### src/rtl/clique_scan_ctrl.sv
// Exhaustive K-clique scanner: walks every K-subset of an N-vertex graph in
// lexicographic order, checks all pairs, and streams each clique's mask.
//
//   state | meaning
//   IDLE  | waiting for start
//   CHECK | testing one vertex pair of the current subset
//   EMIT  | presenting a clique, waiting for clq_ready
//   NEXT  | stepping to the next K-combination
//   DONE  | one-cycle completion pulse
`timescale 1ns/1ps
module clique_scan_ctrl #(
    parameter int N  = 8,
    parameter int K  = 3,
    parameter int CW = 8
) (
    input  logic             clk,
    input  logic             rst_n,
    input  logic             start,
    input  logic [N*N-1:0]   adj,
    output logic             busy,
    output logic             done,
    output logic             clq_valid,
    input  logic             clq_ready,
    output logic [N-1:0]     clq_mask,
    output logic [CW-1:0]    clq_count
);

    localparam int IW = $clog2(N);
    localparam int PW = $clog2(K);
    localparam int AW = $clog2(N*N);

    typedef enum logic [2:0] {
        IDLE  = 3'd0,
        CHECK = 3'd1,
        EMIT  = 3'd2,
        NEXT  = 3'd3,
        DONE  = 3'd4
    } state_t;

    state_t            state, state_nxt;
    logic [N*N-1:0]    adj_snap;
    logic [IW-1:0]     idx     [K];
    logic [IW-1:0]     idx_nxt [K];
    logic [PW-1:0]     p, q;
    logic [PW-1:0]     piv;
    logic [AW-1:0]     bit_pq, bit_qp;
    logic              edge_ok, last_pair, last_comb;

    // Subset indices are strictly increasing, so p<q never hits a diagonal bit.
    always_comb begin
        bit_pq    = AW'(idx[p]) * AW'(N) + AW'(idx[q]);
        bit_qp    = AW'(idx[q]) * AW'(N) + AW'(idx[p]);
        edge_ok   = adj_snap[bit_pq] & adj_snap[bit_qp];
        last_pair = (p == PW'(K-2)) && (q == PW'(K-1));
        last_comb = (int'(idx[0]) == N-K);
    end

    // Next combination: bump the rightmost index that still has room, then
    // pack everything to its right immediately after it.
    always_comb begin
        piv = '0;
        for (int i = 0; i < K; i++) begin
            idx_nxt[i] = idx[i];
            if (int'(idx[i]) < N-K+i)
                piv = PW'(i);
        end
        idx_nxt[piv] = idx[piv] + IW'(1);
        for (int j = 0; j < K; j++) begin
            if (j > int'(piv))
                idx_nxt[j] = IW'(int'(idx[piv]) + 1 + j - int'(piv));
        end
    end

    always_comb begin
        state_nxt = state;
        case (state)
            IDLE:    if (start) state_nxt = CHECK;
            CHECK: begin
                if (!edge_ok)
                    state_nxt = NEXT;
                else if (last_pair)
                    state_nxt = EMIT;
            end
            EMIT:    if (clq_ready) state_nxt = NEXT;
            NEXT:    state_nxt = last_comb ? DONE : CHECK;
            DONE:    state_nxt = IDLE;
            default: state_nxt = IDLE;
        endcase
    end

    always_ff @(posedge clk or negedge rst_n) begin
        if (!rst_n)
            state <= IDLE;
        else
            state <= state_nxt;
    end

    always_ff @(posedge clk or negedge rst_n) begin
        if (!rst_n) begin
            adj_snap  <= '0;
            p         <= '0;
            q         <= PW'(1);
            clq_count <= '0;
            for (int i = 0; i < K; i++)
                idx[i] <= IW'(i);
        end else begin
            case (state)
                IDLE: begin
                    if (start) begin
                        adj_snap  <= adj;
                        p         <= '0;
                        q         <= PW'(1);
                        clq_count <= '0;
                        for (int i = 0; i < K; i++)
                            idx[i] <= IW'(i);
                    end
                end
                CHECK: begin
                    if (edge_ok && !last_pair) begin
                        if (q == PW'(K-1)) begin
                            p <= p + PW'(1);
                            q <= p + PW'(2);
                        end else begin
                            q <= q + PW'(1);
                        end
                    end
                end
                EMIT: begin
                    if (clq_ready && (clq_count != {CW{1'b1}}))
                        clq_count <= clq_count + CW'(1);
                end
                NEXT: begin
                    p <= '0;
                    q <= PW'(1);
                    for (int i = 0; i < K; i++)
                        idx[i] <= idx_nxt[i];
                end
                default: ;
            endcase
        end
    end

    // Mask is gated by state so that reset clears it asynchronously.
    always_comb begin
        clq_mask = '0;
        if (state == EMIT)
            for (int i = 0; i < K; i++)
                clq_mask[idx[i]] = 1'b1;
    end

    assign busy      = (state == CHECK) || (state == EMIT) || (state == NEXT);
    assign done      = (state == DONE);
    assign clq_valid = (state == EMIT);

endmodule

### config.mk
export PLATFORM = ihp-sg13g2
export DESIGN_NAME = clique_scan_ctrl
export DESIGN_NICKNAME = d
export VERILOG_FILES = /design/src/rtl/clique_scan_ctrl.sv
export SDC_FILE = /design/constraint.sdc
export NUM_CORES = 1
export LEC_CHECK = 0
export BUFFER_PORTS_ARGS = -buffer_cell sg13g2_buf_1
export CORE_MARGIN = 20
export CORE_UTILIZATION = 62
export CTS_BUF_LIST = sg13g2_buf_8
export DETAILED_ROUTE_END_ITERATION = 16
export HOLD_SLACK_MARGIN = 0.12
export PLACE_DENSITY = 0.84
export SLEW_MARGIN = 25
export SYNTH_ARGS = -nofsm -noshare
export SYNTH_HDL_FRONTEND = slang
export SYNTH_SLANG_ARGS = --single-unit
### constraint.sdc
create_clock -name clk -period 5.6 [get_ports clk]
set_input_delay 0.56 -clock clk [delete_from_list [all_inputs] [get_ports clk]]
set_output_delay 0.56 -clock clk [all_outputs]
set_load 0.01 [all_outputs]
### ihp-sg13g2_excerpts/config.mk
# From ihp-sg13g2/config.mk (excerpt)
# A value set with ?= is a default, which the design's own settings replace.
export DONT_USE_CELLS += \
sg13g2_lgcp_1 \
sg13g2_sighold \
sg13g2_slgcp_1 \
sg13g2_dfrbp_2
export MIN_ROUTING_LAYER    ?= Metal2
export MAX_ROUTING_LAYER    ?= Metal5
### ihp-sg13g2_excerpts/tech.lef
# From ihp-sg13g2/lef/sg13g2_tech.lef (excerpt)
LAYER Metal2
  TYPE ROUTING ;
  DIRECTION VERTICAL ;
  PITCH 0.48 ;
  WIDTH 0.20 ;
END Metal2
LAYER Metal3
  TYPE ROUTING ;
  DIRECTION HORIZONTAL ;
  PITCH 0.42 ;
  WIDTH 0.20 ;
END Metal3
LAYER Metal4
  TYPE ROUTING ;
  DIRECTION VERTICAL ;
  PITCH 0.48 ;
  WIDTH 0.20 ;
END Metal4
LAYER Metal5
  TYPE ROUTING ;
  DIRECTION HORIZONTAL ;
  PITCH 0.42 ;
  WIDTH 0.20 ;
END Metal5
# From ihp-sg13g2/lef/sg13g2_stdcell.lef (excerpt)
SITE CoreSite
  CLASS CORE ;
  SIZE 0.48 BY 3.78 ;
END CoreSite
### ihp-sg13g2_excerpts/setRC.tcl
# From ihp-sg13g2/setRC.tcl (excerpt)
# Resistance in kohm and capacitance in pF, per um of wire. Final timing uses extracted values instead.
set_layer_rc -layer Metal2 -resistance 2.53519E-03 -capacitance 1.69121E-04
set_layer_rc -layer Metal3 -resistance 1.54329E-03 -capacitance 1.82832E-04
set_layer_rc -layer Metal4 -resistance 6.31424E-04 -capacitance 1.66454E-04
set_layer_rc -layer Metal5 -resistance 6.84051E-04 -capacitance 8.57431E-05
set_wire_rc -signal -resistance 2.07259E-03 -capacitance 1.73072E-04
set_wire_rc -clock -resistance 2.48603E-03 -capacitance 1.44812E-04
### ihp-sg13g2_excerpts/cells.lib
/* Parts of the Liberty data used for synthesis and timing (excerpt, values as in the source). It
   holds, for a selection of cell families, the type with the most instances after synthesis of run
   1. Some cells of the worst setup path after synthesis of run 1 are included. Delay tables are
   given for some arcs of that path. The other tables are samples, cut to their first index points.
   Everything else is left out. */
/* ihp-sg13g2/lib/sg13g2_stdcell_typ_1p20V_25C.lib */
library (sg13g2_stdcell_typ_1p20V_25C) {
  delay_model : table_lookup;
  capacitive_load_unit (1,pf);
  leakage_power_unit : "1pW";
  time_unit : "1ns";
  voltage_unit : "1V";
  input_threshold_pct_fall : 50;
  input_threshold_pct_rise : 50;
  nom_temperature : 25;
  nom_voltage : 1.2;
  output_threshold_pct_fall : 50;
  output_threshold_pct_rise : 50;
  slew_lower_threshold_pct_fall : 20;
  slew_lower_threshold_pct_rise : 20;
  slew_upper_threshold_pct_fall : 80;
  slew_upper_threshold_pct_rise : 80;
  operating_conditions (sg13g2_stdcell_typ_1p20V_25C) {
    process : 1;
    temperature : 25;
    voltage : 1.2;
  }
  lu_table_template (TIMING_DELAY_7x7ds1) {
    variable_1 : input_net_transition;
    variable_2 : total_output_net_capacitance;
  }
  power_lut_template (passive_POWER_7x1ds1) {
    variable_1 : input_transition_time;
  }
  cell (sg13g2_buf_16) {
    area : 45.36;
    pin (X) {
      direction : "output";
      function : "A";
      timing () {
        related_pin : "A";
        timing_sense : positive_unate;
        timing_type : combinational;
        cell_rise (TIMING_DELAY_7x7ds1) {
          index_1 ("0.0186, 0.0966, 0.174, 0.3294, 0.6408, 1.263, 2.5074");
          index_2 ("0.001, 0.3744, 0.624, 1.0368, 1.728, 2.88, 4.8");
          values ( \
            "0.0559696, 0.129942, 0.174003, 0.246122, 0.366899, 0.567565, 0.901839", \
            "0.09361, 0.168776, 0.212744, 0.284899, 0.405533, 0.606663, 0.940961", \
            "0.118026, 0.195208, 0.238981, 0.311206, 0.431669, 0.632459, 0.966917", \
            "0.153532, 0.234971, 0.278392, 0.350112, 0.470125, 0.670778, 1.00496", \
            "0.20233, 0.294003, 0.336776, 0.408536, 0.527923, 0.72739, 1.06152", \
            "0.267844, 0.375442, 0.419163, 0.490642, 0.60992, 0.808407, 1.14129", \
            "0.357741, 0.487835, 0.534002, 0.609052, 0.728364, 0.926306, 1.25873" \
          );
        }
      }
    }
    pin (A) {
      direction : "input";
      capacitance : 0.0170499;
    }
  }
  cell (sg13g2_dfrbpq_1) {
    area : 48.9888;
    cell_leakage_power : 510.516;
    pin (Q) {
      direction : "output";
      function : "IQ";
    }
    pin (CLK) {
      direction : "input";
      capacitance : 0.00276968;
      internal_power () {
        rise_power (passive_POWER_7x1ds1) {
          index_1 ("0.0186, 0.0966");
          values ( \
            "0.0110468, 0.0106605" \
          );
        }
      }
    }
    pin (D) {
      direction : "input";
      capacitance : 0.00141962;
    }
    pin (RESET_B) {
      direction : "input";
      capacitance : 0.00508666;
    }
    ff (IQ,IQN) {
      clear : "RESET_B'";
      clocked_on : "CLK";
      next_state : "D";
    }
  }
  cell (sg13g2_nand2_1) {
    area : 7.2576;
    cell_leakage_power : 81.2456;
    pin (Y) {
      direction : "output";
      function : "!(A*B)";
    }
    pin (A) {
      direction : "input";
      capacitance : 0.00288593;
    }
    pin (B) {
      direction : "input";
      capacitance : 0.00297812;
    }
  }
  cell (sg13g2_nor3_1) {
    area : 9.072;
    pin (Y) {
      direction : "output";
      function : "!(A+B+C)";
      timing () {
        related_pin : "C";
        timing_sense : negative_unate;
        timing_type : combinational;
        cell_fall (TIMING_DELAY_7x7ds1) {
          index_1 ("0.0186, 0.0966, 0.174, 0.3294, 0.6408, 1.263, 2.5074");
          index_2 ("0.001, 0.0234, 0.039, 0.0648, 0.108, 0.18, 0.3");
          values ( \
            "0.0238641, 0.073307, 0.106512, 0.161756, 0.253213, 0.406276, 0.661392", \
            "0.0474234, 0.119443, 0.155677, 0.211543, 0.303687, 0.456569, 0.71159", \
            "0.0598103, 0.153787, 0.196343, 0.257812, 0.352501, 0.50582, 0.760773", \
            "0.0751983, 0.2049, 0.259877, 0.334762, 0.441658, 0.601925, 0.857949", \
            "0.0941247, 0.279164, 0.354322, 0.453758, 0.587643, 0.774778, 1.05012", \
            "0.113784, 0.379457, 0.488376, 0.625412, 0.808695, 1.04882, 1.38001", \
            "0.127289, 0.50184, 0.662337, 0.86494, 1.12072, 1.45502, 1.88945" \
          );
        }
      }
    }
    pin (A) {
      direction : "input";
      capacitance : 0.00301098;
    }
    pin (B) {
      direction : "input";
      capacitance : 0.00302226;
    }
    pin (C) {
      direction : "input";
      capacitance : 0.00289876;
    }
  }
  cell (sg13g2_o21ai_1) {
    area : 9.072;
    cell_leakage_power : 126.64;
    pin (Y) {
      direction : "output";
      function : "!((A1+A2)*B1)";
    }
    pin (A1) {
      direction : "input";
      capacitance : 0.00337155;
    }
    pin (A2) {
      direction : "input";
      capacitance : 0.0033406;
    }
    pin (B1) {
      direction : "input";
      capacitance : 0.00320963;
    }
  }
}
### Word-level counts from Yosys, hierarchy flattened

Cells that the tools add are included.

| storage, ports and cells | value |
|---|---|
| bits in registers | 88 |
| input port bits | 68 |
| output and inout bits | 19 |
| logic and storage cells | 125 |

| cells by class | value |
|---|---|
| add/subtract/negate cells | 12 |
| $lt $le $gt $ge | 16 |
| eq/ne operators | 14 |
| multiplexer cells | 49 |
| bitwise logic cells | 6 |
| reduce and logical (&&, ||, !) cells | 20 |

Operators with widths:

| kind | count |
|---|---|
| $mux 3 | 16 |
| $bmux 3 s2 | 4 |
| $mux 8 | 3 |
| $pmux 9 s2 | 1 |
| $or 8x8->8 | 2 |
| $pmux 8 s2 | 1 |
| $lt 6x7->1 const B | 2 |
| $mux 2 | 7 |
| $add 6x3->6 | 2 |
| $bmux 1 s6 | 2 |
| $lt 3x4->1 const B | 3 |
| $pmux 2 s3 | 2 |
| $pmux 3 s4 | 1 |
| $add 3x1->3 const B | 3 |
| $bwmux 9 | 1 |
| $demux 1 s3 | 3 |
| $ge 3x1->1 const B | 3 |
| $ge 3x3->1 const B | 3 |
| $mux 9 | 1 |
| $not 2->3 | 3 |
| $reduce_and 3->1 | 3 |
| $add 8x1->8 const B | 1 |
| $ne 8x8->1 const B | 1 |
| $logic_and 1x1->1 | 7 |
| other kinds (27) | 42 |

### Logic depth before layout (Yosys ltp)

Gate-level depths: netlist of run 1.

| logic depth | value |
|---|---|
| depth in word-level cells | 12 |
| gate-level depth with buffers | 13 |
| mapped depth without buffers | 9 |

### Least setup slack after synthesis of run 1

No wires, ideal clock.

| timing path | value |
|---|---|
| path type | register -> register |
| start | register p[1] |
| end | register p[0] |
| library setup time | 0.123 ns |
| arrival | 1.680 ns |
| data required time | 5.477 ns |
| setup slack | 3.797 ns |
| stages on the path, launching flop included | 14 |
| clock period less this slack | 1.803 ns |
| cells stage by stage | dfrbpq_1 > buf_16 > mux2_1 > a22oi_1 > buf_8 > buf_16 > mux4_1 > a22oi_1 > nor3_1 > nor4_2 > nand4_1 > buf_4 > or3_1 > a21oi_1 |

| on the way | value |
|---|---|
| cells in the longest elaborated chain, start to end | 11 |
| elaborated cells between the ends (all ways) | 17 |
| classes of those cells | 2 x add/sub; 2 x eq/ne; 7 x mux; 2 x bitwise; 4 x reduce/logical |

RTL lines:

| what | RTL line | RTL |
|---|---|---|
| start: declaration | 44 | `logic [PW-1:0] p, q;` |
| start signal: assignment | 121 | `p <= p + PW'(1);` |
| $not 2->3 (implied by the code) | 51, 52 |  |
| $bmux 3 s2 | 51, 52 |  |
| $mux 3 (implied by the code) (2 in series) | 51, 52 |  |
| $add 6x3->6, on equally long branches | 51, 52 |  |
| $bmux 1 s6 | 53 | `edge_ok = adj_snap[bit_pq] & adj_snap[bit_qp];` |
| $mux 1 (implied by the code) | 53 |  |
| $and 1x1->1 | 53 |  |
| $logic_and 1x1->1 * | 119 | `if (edge_ok && !last_pair) begin` |
| $ne 2x2->1 (no line) * | -- |  |
| $reduce_and 4->1 (no line) * | -- |  |

Mark *: on every way between the ends. The rest lies on a longest branch, timed or not. The select of a mux whose other input is x is not followed.
A chain may end at the register's enable or synchronous reset.

### Final worst setup path of run 1

Same ends and word-level chain as after synthesis.

### Cells and area after synthesis of run 1, for the excerpt's cell types

Instances and area:

| library cell | count | area of all instances (sq um) |
|---|---|---|
| dfrbpq_1 | 88 | 4,311.0 |
| nand2_1 | 67 | 486.3 |
| o21ai_1 | 64 | 580.6 |
| nor3_1 | 7 | 63.5 |
| buf_16 | 5 | 226.8 |
| types not in the excerpt (30) | 335 | 4,426.6 |
| all cells | 566 | 10,094.8 |

### Slew, load and delay along the worst setup path after synthesis of run 1

No wires, ideal clock.

| start of the path | value |
|---|---|
| path type | register -> register |
| launch clock arrival | 0.0000 ns |

Arcs:

| library cell | arc | transitions | input transition (ns) | load (pF) | cell delay (ns) | arrival at the output (ns) |
|---|---|---|---|---|---|---|
| dfrbpq_1 | CLK->Q | rise->rise | 0.0000 | 0.0173 | 0.1948 | 0.1948 |
| buf_16 | A->X | rise->rise | 0.0798 | 0.0303 | 0.0914 | 0.2862 |
| mux2_1 | S->X | rise->fall | 0.0244 | 0.0029 | 0.1467 | 0.4329 |
| a22oi_1 | B1->Y | fall->rise | 0.0350 | 0.0087 | 0.1094 | 0.5423 |
| buf_8 | A->X | rise->rise | 0.1136 | 0.0862 | 0.1331 | 0.6754 |
| buf_16 | A->X | rise->rise | 0.0586 | 0.0914 | 0.0933 | 0.7687 |
| mux4_1 | S0->X | rise->fall | 0.0380 | 0.0029 | 0.2116 | 0.9803 |
| a22oi_1 | B1->Y | fall->rise | 0.0382 | 0.0030 | 0.0765 | 1.0568 |
| nor3_1 | C->Y | rise->fall | 0.0680 | 0.0058 | 0.0525 | 1.1093 |
| nor4_2 | A->Y | fall->rise | 0.0540 | 0.0031 | 0.1354 | 1.2447 |
| nand4_1 | B->Y | rise->fall | 0.0904 | 0.0036 | 0.1159 | 1.3606 |
| buf_4 | A->X | fall->fall | 0.0842 | 0.0249 | 0.1106 | 1.4713 |
| or3_1 | A->X | fall->fall | 0.0357 | 0.0030 | 0.1456 | 1.6169 |
| a21oi_1 | A2->Y | fall->rise | 0.0347 | 0.0014 | 0.0632 | 1.6801 |

| at the end point | value |
|---|---|
| arrival | 1.6801 ns |
| data required time | 5.4768 ns |
| setup slack | 3.7968 ns |

==> impl_results.md, run 1 <==
- Primary FF master, synth: dfrbpq_1
- Initial core utilization: 0.6362
- Status: finished with violations
- CP Launch Type: flop
- ANT nets after route: 0
- Antenna violations before repair: 0
- Synth cell count leaders: dfrbpq_1 (88), nand2_1 (67), o21ai_1 (64)
- Cell variety after synth: 35
- Max Freq: 0.3516 GHz
- Yosys top cell area share: 0.4271
- Clock latency on the worst-skew pair: approximately 230 ps
- Gr ovfl total: 0
- Ant diodes: 0
- Critical Path RT: 5700 ps
- Post-CTS sizing: 0
- First-pass GRT wire length: 30690 um
- Pins over their fanout limit: 1
- Vias in the first global route: 4617
- Initial DRC count: roughly 370
- Fin. max-slew vios: 0
- Worst-Margin Slew: 458.6 ps
- P_leak: 377.8 nW
- Max-slew headroom: 0.8171
- Final net count: 745
- Critical path type: reg -> reg
- Yosys reg bits: 88
- Failing checks: max-fanout violations
- Yosys warns: 1
- CORE AREA: 0.01587 mm2
- DP HPWL: 15680 um
- Yosys top cell by area: dfrbpq_1
- Share of cells above drive strength 1: 0.03807
- Metal3 WL: 8171 um
- Clock Skew: 5.521 ps
- Vias: 4687
- Post-CTS setup buffers: 0
- CP Max Fanout: 8
- Area growth from synthesis to final layout: 7.459%
- DP Area: between 0.01 and 0.015 mm2
- DR WL Metal4: 1087 um
- Longest Clk Path Bufs: 2
- Clock slew at reported path FFs: 40 ps
- RSZ-0062 raised after global routing: no
- CTS H-Tree Depth: 4
- Maxcap violations: 0
- Hold WC Path Type: reg -> reg
- Syn_area_per_cell: 17.84 um2
- Final TNS setup: 0 ps
- Largest net degree at the start of global routing: 17
- GPL Wtd Cong: 0.5295
- Crit path DAT: 2950 ps
- Finish-stage setup viols: 0
- Worst setup EP type: flop
- Post-synthesis sequential area ratio: 0.4271
- Drt via density: 6.862
- Std-Cell Rows: 33
- N_taps: 0
- Fin. Hold Viols: 0
- Cell Area, Synth: 0.01010 mm2
- CTS Root Cell: buf_8
- Die span in x: 167.6 um
- Most numerous cell in the Yosys netlist: dfrbpq_1
- Min Tclk post-route: 2844 ps
- CTS tree: done
- Post-synthesis instance total: 566
- I/O pin cnt: 87
- Buffers added on ports: 86
- PwrDens: approximately 110 mW/mm2
- Die area: 0.02809 mm2
- Detailed-route DRC error count: 0
- TritonCTS Buffers: 17
- DR WL/cell: ~29 um
- Final period util: 0.5079
- Sink Count: 88
- Hold buffer count at cts: 0
- Tot GR Track Use: 0.09418
- Initial DRT Pass Iterations: 4
- Peak supply drop: 1836 uV
- Design Area, Final: roughly 0.011 mm2
- WL Metal2: 10190 um
- Die Ht: about 170 um
- Final Routed Wirelength: between 15000 and 20000 um
- Synth Net Count: between 600 and 700
- Top cells by area, synth: dfrbpq_1 (43%), mux4_1 (12%), mux2_1 (7.7%)
[cell type report]
class	count	area (um2)
sequential	88	4311
timing repair buffer	139	1009
inverter	52	283.0
multi-input combinational	379	4801
clock inverter	8	43.55
clock buffer	17	401.0
fill	724	5019
[placed cells by master (no fill, tap or decap)]
cell type / count
or2_1: 2
or3_2: 1
a21o_1: 7
buf_1: 139
dfrbpq_1: 88
and2_2: 1
nand2b_2: 1
nand4_1: 9
nor2_1: 27
nor2b_1: 8
nor4_1: 9
or3_1: 4
a22oi_1: 15
nand2_1: 67
nand2_2: 1
a21oi_2: 2
xnor2_1: 4
o21ai_1: 64
nor3_1: 7
nand3_1: 19
a21oi_1: 26
buf_8: 17
mux4_1: 32
nand3b_1: 3
mux2_1: 43
inv_1: 60
and3_1: 3
nand2b_1: 9
a221oi_1: 3
nor4_2: 2
and2_1: 9
nor2b_2: 1
[cell families (layout without fill, tap and decap cells)]
kind of cell / after synthesis / after routing / share of synthesized area
AO/OA/AOI/OAI: 117 / 117 / 0.1130
multiplexers: 75 / 75 / 0.1981
AND/OR/NAND/NOR: 183 / 183 / 0.1587
flip-flops: 88 / 88 / 0.4271
buffers and inverters: 99 / 216 / 0.09742
XOR/XNOR: 4 / 4 / 0.005752
[stage by stage]
step                      power (W)  setup WS [ps]    util  cells  hold slack [ps]
after floorplan           0.0008169           3797       -    566            288.0
after global placement    0.0008357           2879  0.6557    658            296.5
after detailed placement  0.0008368           2771  0.6557    658            303.8
after CTS                  0.001225           2776  0.6837    683            312.5
after global routing       0.001248           2594  0.6837    683            328.4
final                      0.001222           2756  0.6837    683            311.7
[worst max-delay path: stages, from the launching register on]
cell	delay, ps
dfrbpq_1	280
mux2_1	210
a22oi_1	230
buf_1	360
buf_1	390
mux4_1	260
nand3b_1	90
a21oi_2	80
nor4_2	140
nand4_1	380
or3_1	230
a21oi_1	70
[per-layer routing]
| layer | share of wire | vias up | global-route usage |
|---|---|---|---|
| Metal1 | - | 2318 | - |
| Metal3 | 0.42 | 227 | 0.1364 |
| Metal5 | 0.00092 | - | 0 |
| Metal2 | 0.52 | 2137 | 0.2542 |
| Metal4 | 0.056 | 5 | 0.0006489 |
[power breakdown]
part | internal, W | switching, W
clock network | 0.000225 | 0.000167
logic | 0.00000848 | 0.0000125
registers | 0.000808 | 0
[path summary, 6_finish.rpt]
kind	startpoint	end	slack (ps)	cells after the start
max reg2reg	p[1]	p[0]	2760	11
min reg2reg	clq_count[3]	clq_count[3]	310	1
min in group asynchronous	rst_n	adj_snap[44]	590	1
min	clq_count[3]	clq_count[3]	310	1
max	p[1]	p[0]	2760	11
max in group asynchronous	rst_n	adj_snap[15]	3980	5
[state kept, by name, summed over array words and instances (netlist names)]
| name | cells |
|---|---|
| adj_snap | 64 |
| clq_count | 8 |
| idx | 9 |
| p | 2 |
| q | 2 |
| state | 3 |
No activity file was read; power rests on OpenSTA's default activity.
==> run 2, diff against run 1 <==
- CORE_UTILIZATION: 62 -> 54
- PLACE_DENSITY: 0.84 -> 0.77
- clock period: 5.6 -> 2.4 ns (I/O delays scaled with it)
==> impl_results.md, run 2 (synthesis gave the netlist of run 1 again) <==
- Metal3 WL: 8473 um
- CP Max Fanout: 8
- Critical path type: reg -> reg
- Comb power frac: 0.017
- Final period util: 0.9329
- WL Metal2: 10110 um
- Largest net degree at the start of global routing: 17
- Vias in the first global route: about 4.7k
- Final Non-Filler Cells: 687
- CTS H-Tree Depth: 4
- Gr ovfl total: 0
- RSZ-0062 raised after global routing: no
- Min Tclk post-route: 2239 ps
- First-pass GRT wire length: 30540 um
- Clock Skew: 8.492 ps
- Post-CTS sizing: 0
- Worst setup EP type: flop
- Max Freq: 0.4466 GHz
- Most frequent cells in the layout: buf_1 (133), dfrbpq_1 (88), nand2_1 (67)
- ANT nets after route: 0
- Share of cells above drive strength 1: 0.05240
- Register area: 0.004311 mm2
- Biggest regs: adj_snap x64, idx x9, clq_count x8
- Critical Path RT: ~2500 ps
- Largest register FFs: 64
- Final TNS setup: 0 ps
- Initial DRC count: 367
- Initial DRT Pass Iterations: 5
- Post-CTS setup buffers: 0
- I/O pin cnt: 87
- PwrDens: between 200 and 300 mW/mm2
- DR WL Metal4: 935 um
- Clock slew at reported path FFs: roughly 30 ps
- Fin. max-slew vios: 0
- Status: finished with violations
- Fin. Hold Viols: 0
- Longest Clk Path Bufs: 2
- R2R Path Start: q[1]
- Final Routed Wirelength: 19530 um
- DP Area: 0.01049 mm2
- R2r endpoint: q[1]
- Worst Hold Launch: adj[0]
- Die area: 0.03123 mm2
- Area growth from synthesis to final layout: 8.267%
- Worst-Margin Slew: 385.1 ps
- Worst Hold Depth: 3
- Total power: 0.002848 W
- DR WL/cell: 28.43 um
- Maxcap violations: 0
- Final Util: 0.6060
- CTS tree: done
- Design Area, Final: 0.01093 mm2
- Sw frac: 0.1458
- R2r setup slk: 160 ps
- CP Launch Type: flop
- Most common cell after layout, fill and taps aside: buf_1
- CORE AREA: 0.01804 mm2
- Detailed-route DRC error count: 0
- Sink Count: 88
- GPL Wtd Cong: 0.5274
- Std-Cell Rows: 35
- P_leak: 509.7 nW
- Vias: 4659
- Cell internal pwr: 0.002432 W
- R2R cell count: 11
- Failing checks: max-fanout violations
- Clock latency on the worst-skew pair: ~230 ps
- Clock share of power: 0.321
- Final net count: 749
- Hold endpoint: adj_snap[0]
- Die span in x: around 180 um
- Area occupied by multi-input gates: 0.004801 mm2
- Buffers added on ports: 86
- DP HPWL: ~16000 um
- Drt via density: 6.782
- Hold WC Path Type: in -> reg
- Tot GR Track Use: 0.08553
- Critical path startpoint: q[1]
- Seq pwr share: 0.662
- CTS Root Cell: buf_8
- Antenna violations before repair: 0
- Max-slew headroom: 0.8464
- Ant diodes: 0
- N_taps: 0
- # fillers: between 800 and 900
- Finish-stage setup viols: 0
- Crit path DAT: 2350 ps
- Initial core utilization: 0.5598
- Pins over their fanout limit: 1
- Dpl cells: 662
- Net Sw Power: 0.0004153 W
- Die Ht: 176.7 um
- Peak supply drop: 10620 uV
- Reg with most FFs: adj_snap
- TritonCTS Buffers: 17
- Hold buffer count at cts: 0
## run 2: final cells by class
cell class | count | area share
Inverter | 52 | 0.02590
Timing Repair Buffer | 143 | 0.09977
Clock inverter | 8 | 0.003984
Clock buffer | 17 | 0.03669
Multi-Input combinational cell | 379 | 0.4392
Sequential cell | 88 | 0.3944
## run 2: power by group through the flow
| stage | Combinational [W] | Clock, W | Sequential (W) |
|---|---|---|---|
| 2_1_floorplan | 0.00000105 | 0 | 0.00190 |
| 4_1_cts | 0.0000492 | 0.000931 | 0.00189 |
| 3_5_place_dp | 0.0000490 | 0 | 0.00190 |
| 6_report | 0.0000485 | 0.000913 | 0.00189 |
| 5_1_grt | 0.0000545 | 0.000983 | 0.00188 |
| 3_3_place_gp | 0.0000472 | 0 | 0.00190 |
## run 2: how the worst max path moves through the flow
| stage | endpoint | slack, ps |
|---|---|---|
| 4_1_cts | q[1] | 180 |
| 5_1_grt | p[1] | 30 |
| 3_3_place_gp | q[1] | 260 |
| 6_report | q[1] | 160 |
| 3_5_place_dp | q[1] | 190 |
| 2_1_floorplan | p[0] | 600 |
## run 2: layer usage
layer,vias to the layer above,share of wire,GRT usage
Metal1,2333,-,-
Metal2,2150,0.52,0.2190
Metal3,172,0.43,0.1302
Metal4,4,0.048,0.004104
Metal5,-,0.00072,0
## run 2: critical path, stage by stage (launching register included)
cell and delay [ps]:
dfrbpq_1 270, mux2_1 210, a22oi_1 300, buf_4 280, mux4_1 260, a22oi_1 110, a21oi_1 90, or3_1 160
nand4_1 50, buf_1 160, mux2_1 190, nand3_1 40
## run 2: through the flow
stage	setup WS, ps	hold WS (ps)
floorplan	596.8	288.0
global placement	257.7	295.2
detailed placement	188.7	295.8
CTS	183.1	150.2
global route	30.15	125.3
finish	161.0	160.8
==> run 3, diff against run 2 <==
- CORE_UTILIZATION: 54 -> 53
- CTS_BUF_LIST: sg13g2_buf_8 -> not set
- PLACE_DENSITY: 0.77 -> 0.76
- REMOVE_ABC_BUFFERS: not set -> 1
==> impl_results.md, run 3 (synthesis gave the netlist of run 1 again) <==
- Clock latency on the worst-skew pair: 340 ps
- Fin. Hold Viols: 0
- # fillers: 836
- DR WL/cell: approximately 27 um
- CORE AREA: about 0.018 mm2
- Final Non-Filler Cells: about 760
- Sink Count: 88
- Critical-path top delay cell: dfrbpq_1
- PwrDens: 242.2 mW/mm2
- Dpl ws: 169.2 ps
- Worst-Margin Slew: roughly 360 ps
- R2R Path Start: p[1]
- RSZ-0062 raised after global routing: no
- Gr ovfl total: 0
- Pins over their fanout limit: 1
- Cell internal pwr: between 0.002 and 0.0025 W
- Sw frac: 0.1470
- Buffers added on ports: 86
- Peak supply drop: 3319 uV
- Max Freq: 0.4557 GHz
- R2r endpoint: p[0]
- Register area: 0.004311 mm2
- Ant diodes: 0
- Clock slew at reported path FFs: 40 ps
- ANT nets after route: 0
- Share of cells above drive strength 1: 0.04636
- Dpl cells: 663
- Vias in the first global route: 4829
- Tot GR Track Use: 0.08852
- Family with the most delay on the worst path: multiplexers
- Worst setup EP type: flop
- Detailed-route DRC error count: 0
- Vias: 4908
- I/O pin cnt: 87
- CTS Root Cell: buf_4
- Max-slew headroom: 0.8579
- Most Frequent Cell on Critical Path: mux2_1
- Antenna violations before repair: 0
- Most frequent cells in the layout: buf_1 (138), dfrbpq_1 (88), nand2_1 (67)
- GPL Wtd Cong: 0.5232
- Hold Slack: 196.4 ps
- Fin. max-slew vios: 0
- R2r setup slk: 210 ps
- First-pass GRT wire length: 32080 um
- Maxcap violations: 0
- Area growth from synthesis to final layout: 18.60%
- Crit path buf inv count: 2
- CP max stage delay: 280 ps
- Biggest regs: adj_snap x64, idx x9, clq_count x8
- Post-CTS sizing: 0
- Largest net degree at the start of global routing: 17
- DP HPWL: between 15000 and 20000 um
- Net Sw Power: between 0.0004 and 0.0005 W
- Initial core utilization: 0.5539
- Comb power frac: 0.040
- Final net count: 817
- CTS tree: done
- Longest Clk Path Bufs: 2
- Critical Path RT: 2620 ps
- P_leak: 479.7 nW
- Reg with most FFs: adj_snap
- Largest register FFs: 64
- Hold WC Path Type: in -> async
- Final Routed Wirelength: roughly 21000 um
- Seq pwr share: 0.650
- Die span in x: 178.0 um
- Status: finished with violations
- Initial DRT Pass Iterations: 4
- CP Launch Type: flop
- CP Cell Sequence: mux2_1, a22oi_1, buf_2, mux4_1, mux2_1, a221oi_1, a21o_1, nand4_1, buf_1, or3_1, a21oi_1
- Area occupied by multi-input gates: a little under 0.005 mm2
- Final WS setup: 205.8 ps
- R2R cell count: 11
- Initial DRC count: about 290
- Clock share of power: 0.311
- CTS H-Tree Depth: 4
- Clock Skew: 11.01 ps
- Die Ht: 178.0 um
- N_taps: 0
- Finish-stage setup viols: 0
- Min Tclk post-route: 2194 ps
- CP Max Fanout: 8
- Most common cell after layout, fill and taps aside: buf_1
- Crit path DAT: 2410 ps
- Failing checks: max-fanout violations
- TritonCTS Buffers: 17
- Drt via density: 6.501
- Die area: 0.03169 mm2
- Critical path type: reg -> reg
- Std-Cell Rows: 35
- Final period util: 0.9143
-- run 3: cell types whose count changed in the layout (fill, tap and decap cells not counted), sizes merged --
| cell | change |
|---|---|
| dlygate4sd3 | +64 |
| buf | +4 |
-- run 3: metrics by stage --
stage | setup TNS, ps | instance area [um2] | total power (W) | util
floorplan | -30520 | 9395 | 0.001906 | -
global placement | 0 | 10470 | 0.001951 | 0.5745
detailed placement | 0 | 10470 | 0.001953 | 0.5745
CTS | 0 | 11950 | 0.002904 | 0.6557
global route | 0 | 11970 | 0.002969 | 0.6569
finish | 0 | 11970 | 0.002900 | 0.6569
-- run 3: how the worst max path moves through the flow --
stage / cells after the start / endpoint / from
finish: 11 / p[0] / p[1]
CTS: 12 / q[1] / p[1]
detailed placement: 12 / p[0] / p[1]
global route: 12 / q[1] / q[1]
global placement: 12 / p[1] / p[1]
floorplan: 5 / adj_snap[0] / state[1]
-- run 3: final cells by class --
cell class                      instances  share of cell area
Multi-Input combinational cell        379              0.4010
Sequential cell                        88              0.3601
Timing Repair Buffer                  211              0.1790
Clock buffer                           17             0.03273
Inverter                               52             0.02364
Clock inverter                          8            0.003637
-- run 3: per-layer routing --
metal,up-vias,share of wire,track usage,routed length (um)
Metal3,151,0.41,0.1252,8567
Metal4,2,0.039,0,816
Metal5,-,0.000096,0,2
Metal1,2468,-,-,-
Metal2,2287,0.55,0.2428,11380
-- run 3: power by group through the flow --
stage	logic (W)	registers (W)	clock network, W
6_report	0.000115	0.00188	0.000901
5_1_grt	0.000123	0.00188	0.000963
4_1_cts	0.000112	0.00188	0.000908
3_5_place_dp	0.0000496	0.00190	0
3_3_place_gp	0.0000477	0.00190	0
2_1_floorplan	0.00000103	0.00190	0
-- run 3: repair_timing --
| action | in CTS | in global routing |
|---|---|---|
| endpoints found under the setup margin | 0 | 1 |
| hold buffers | 64 | 0 |
| setup buffers | 0 | 3 |
| hold endpoints to repair | 64 | 0 |
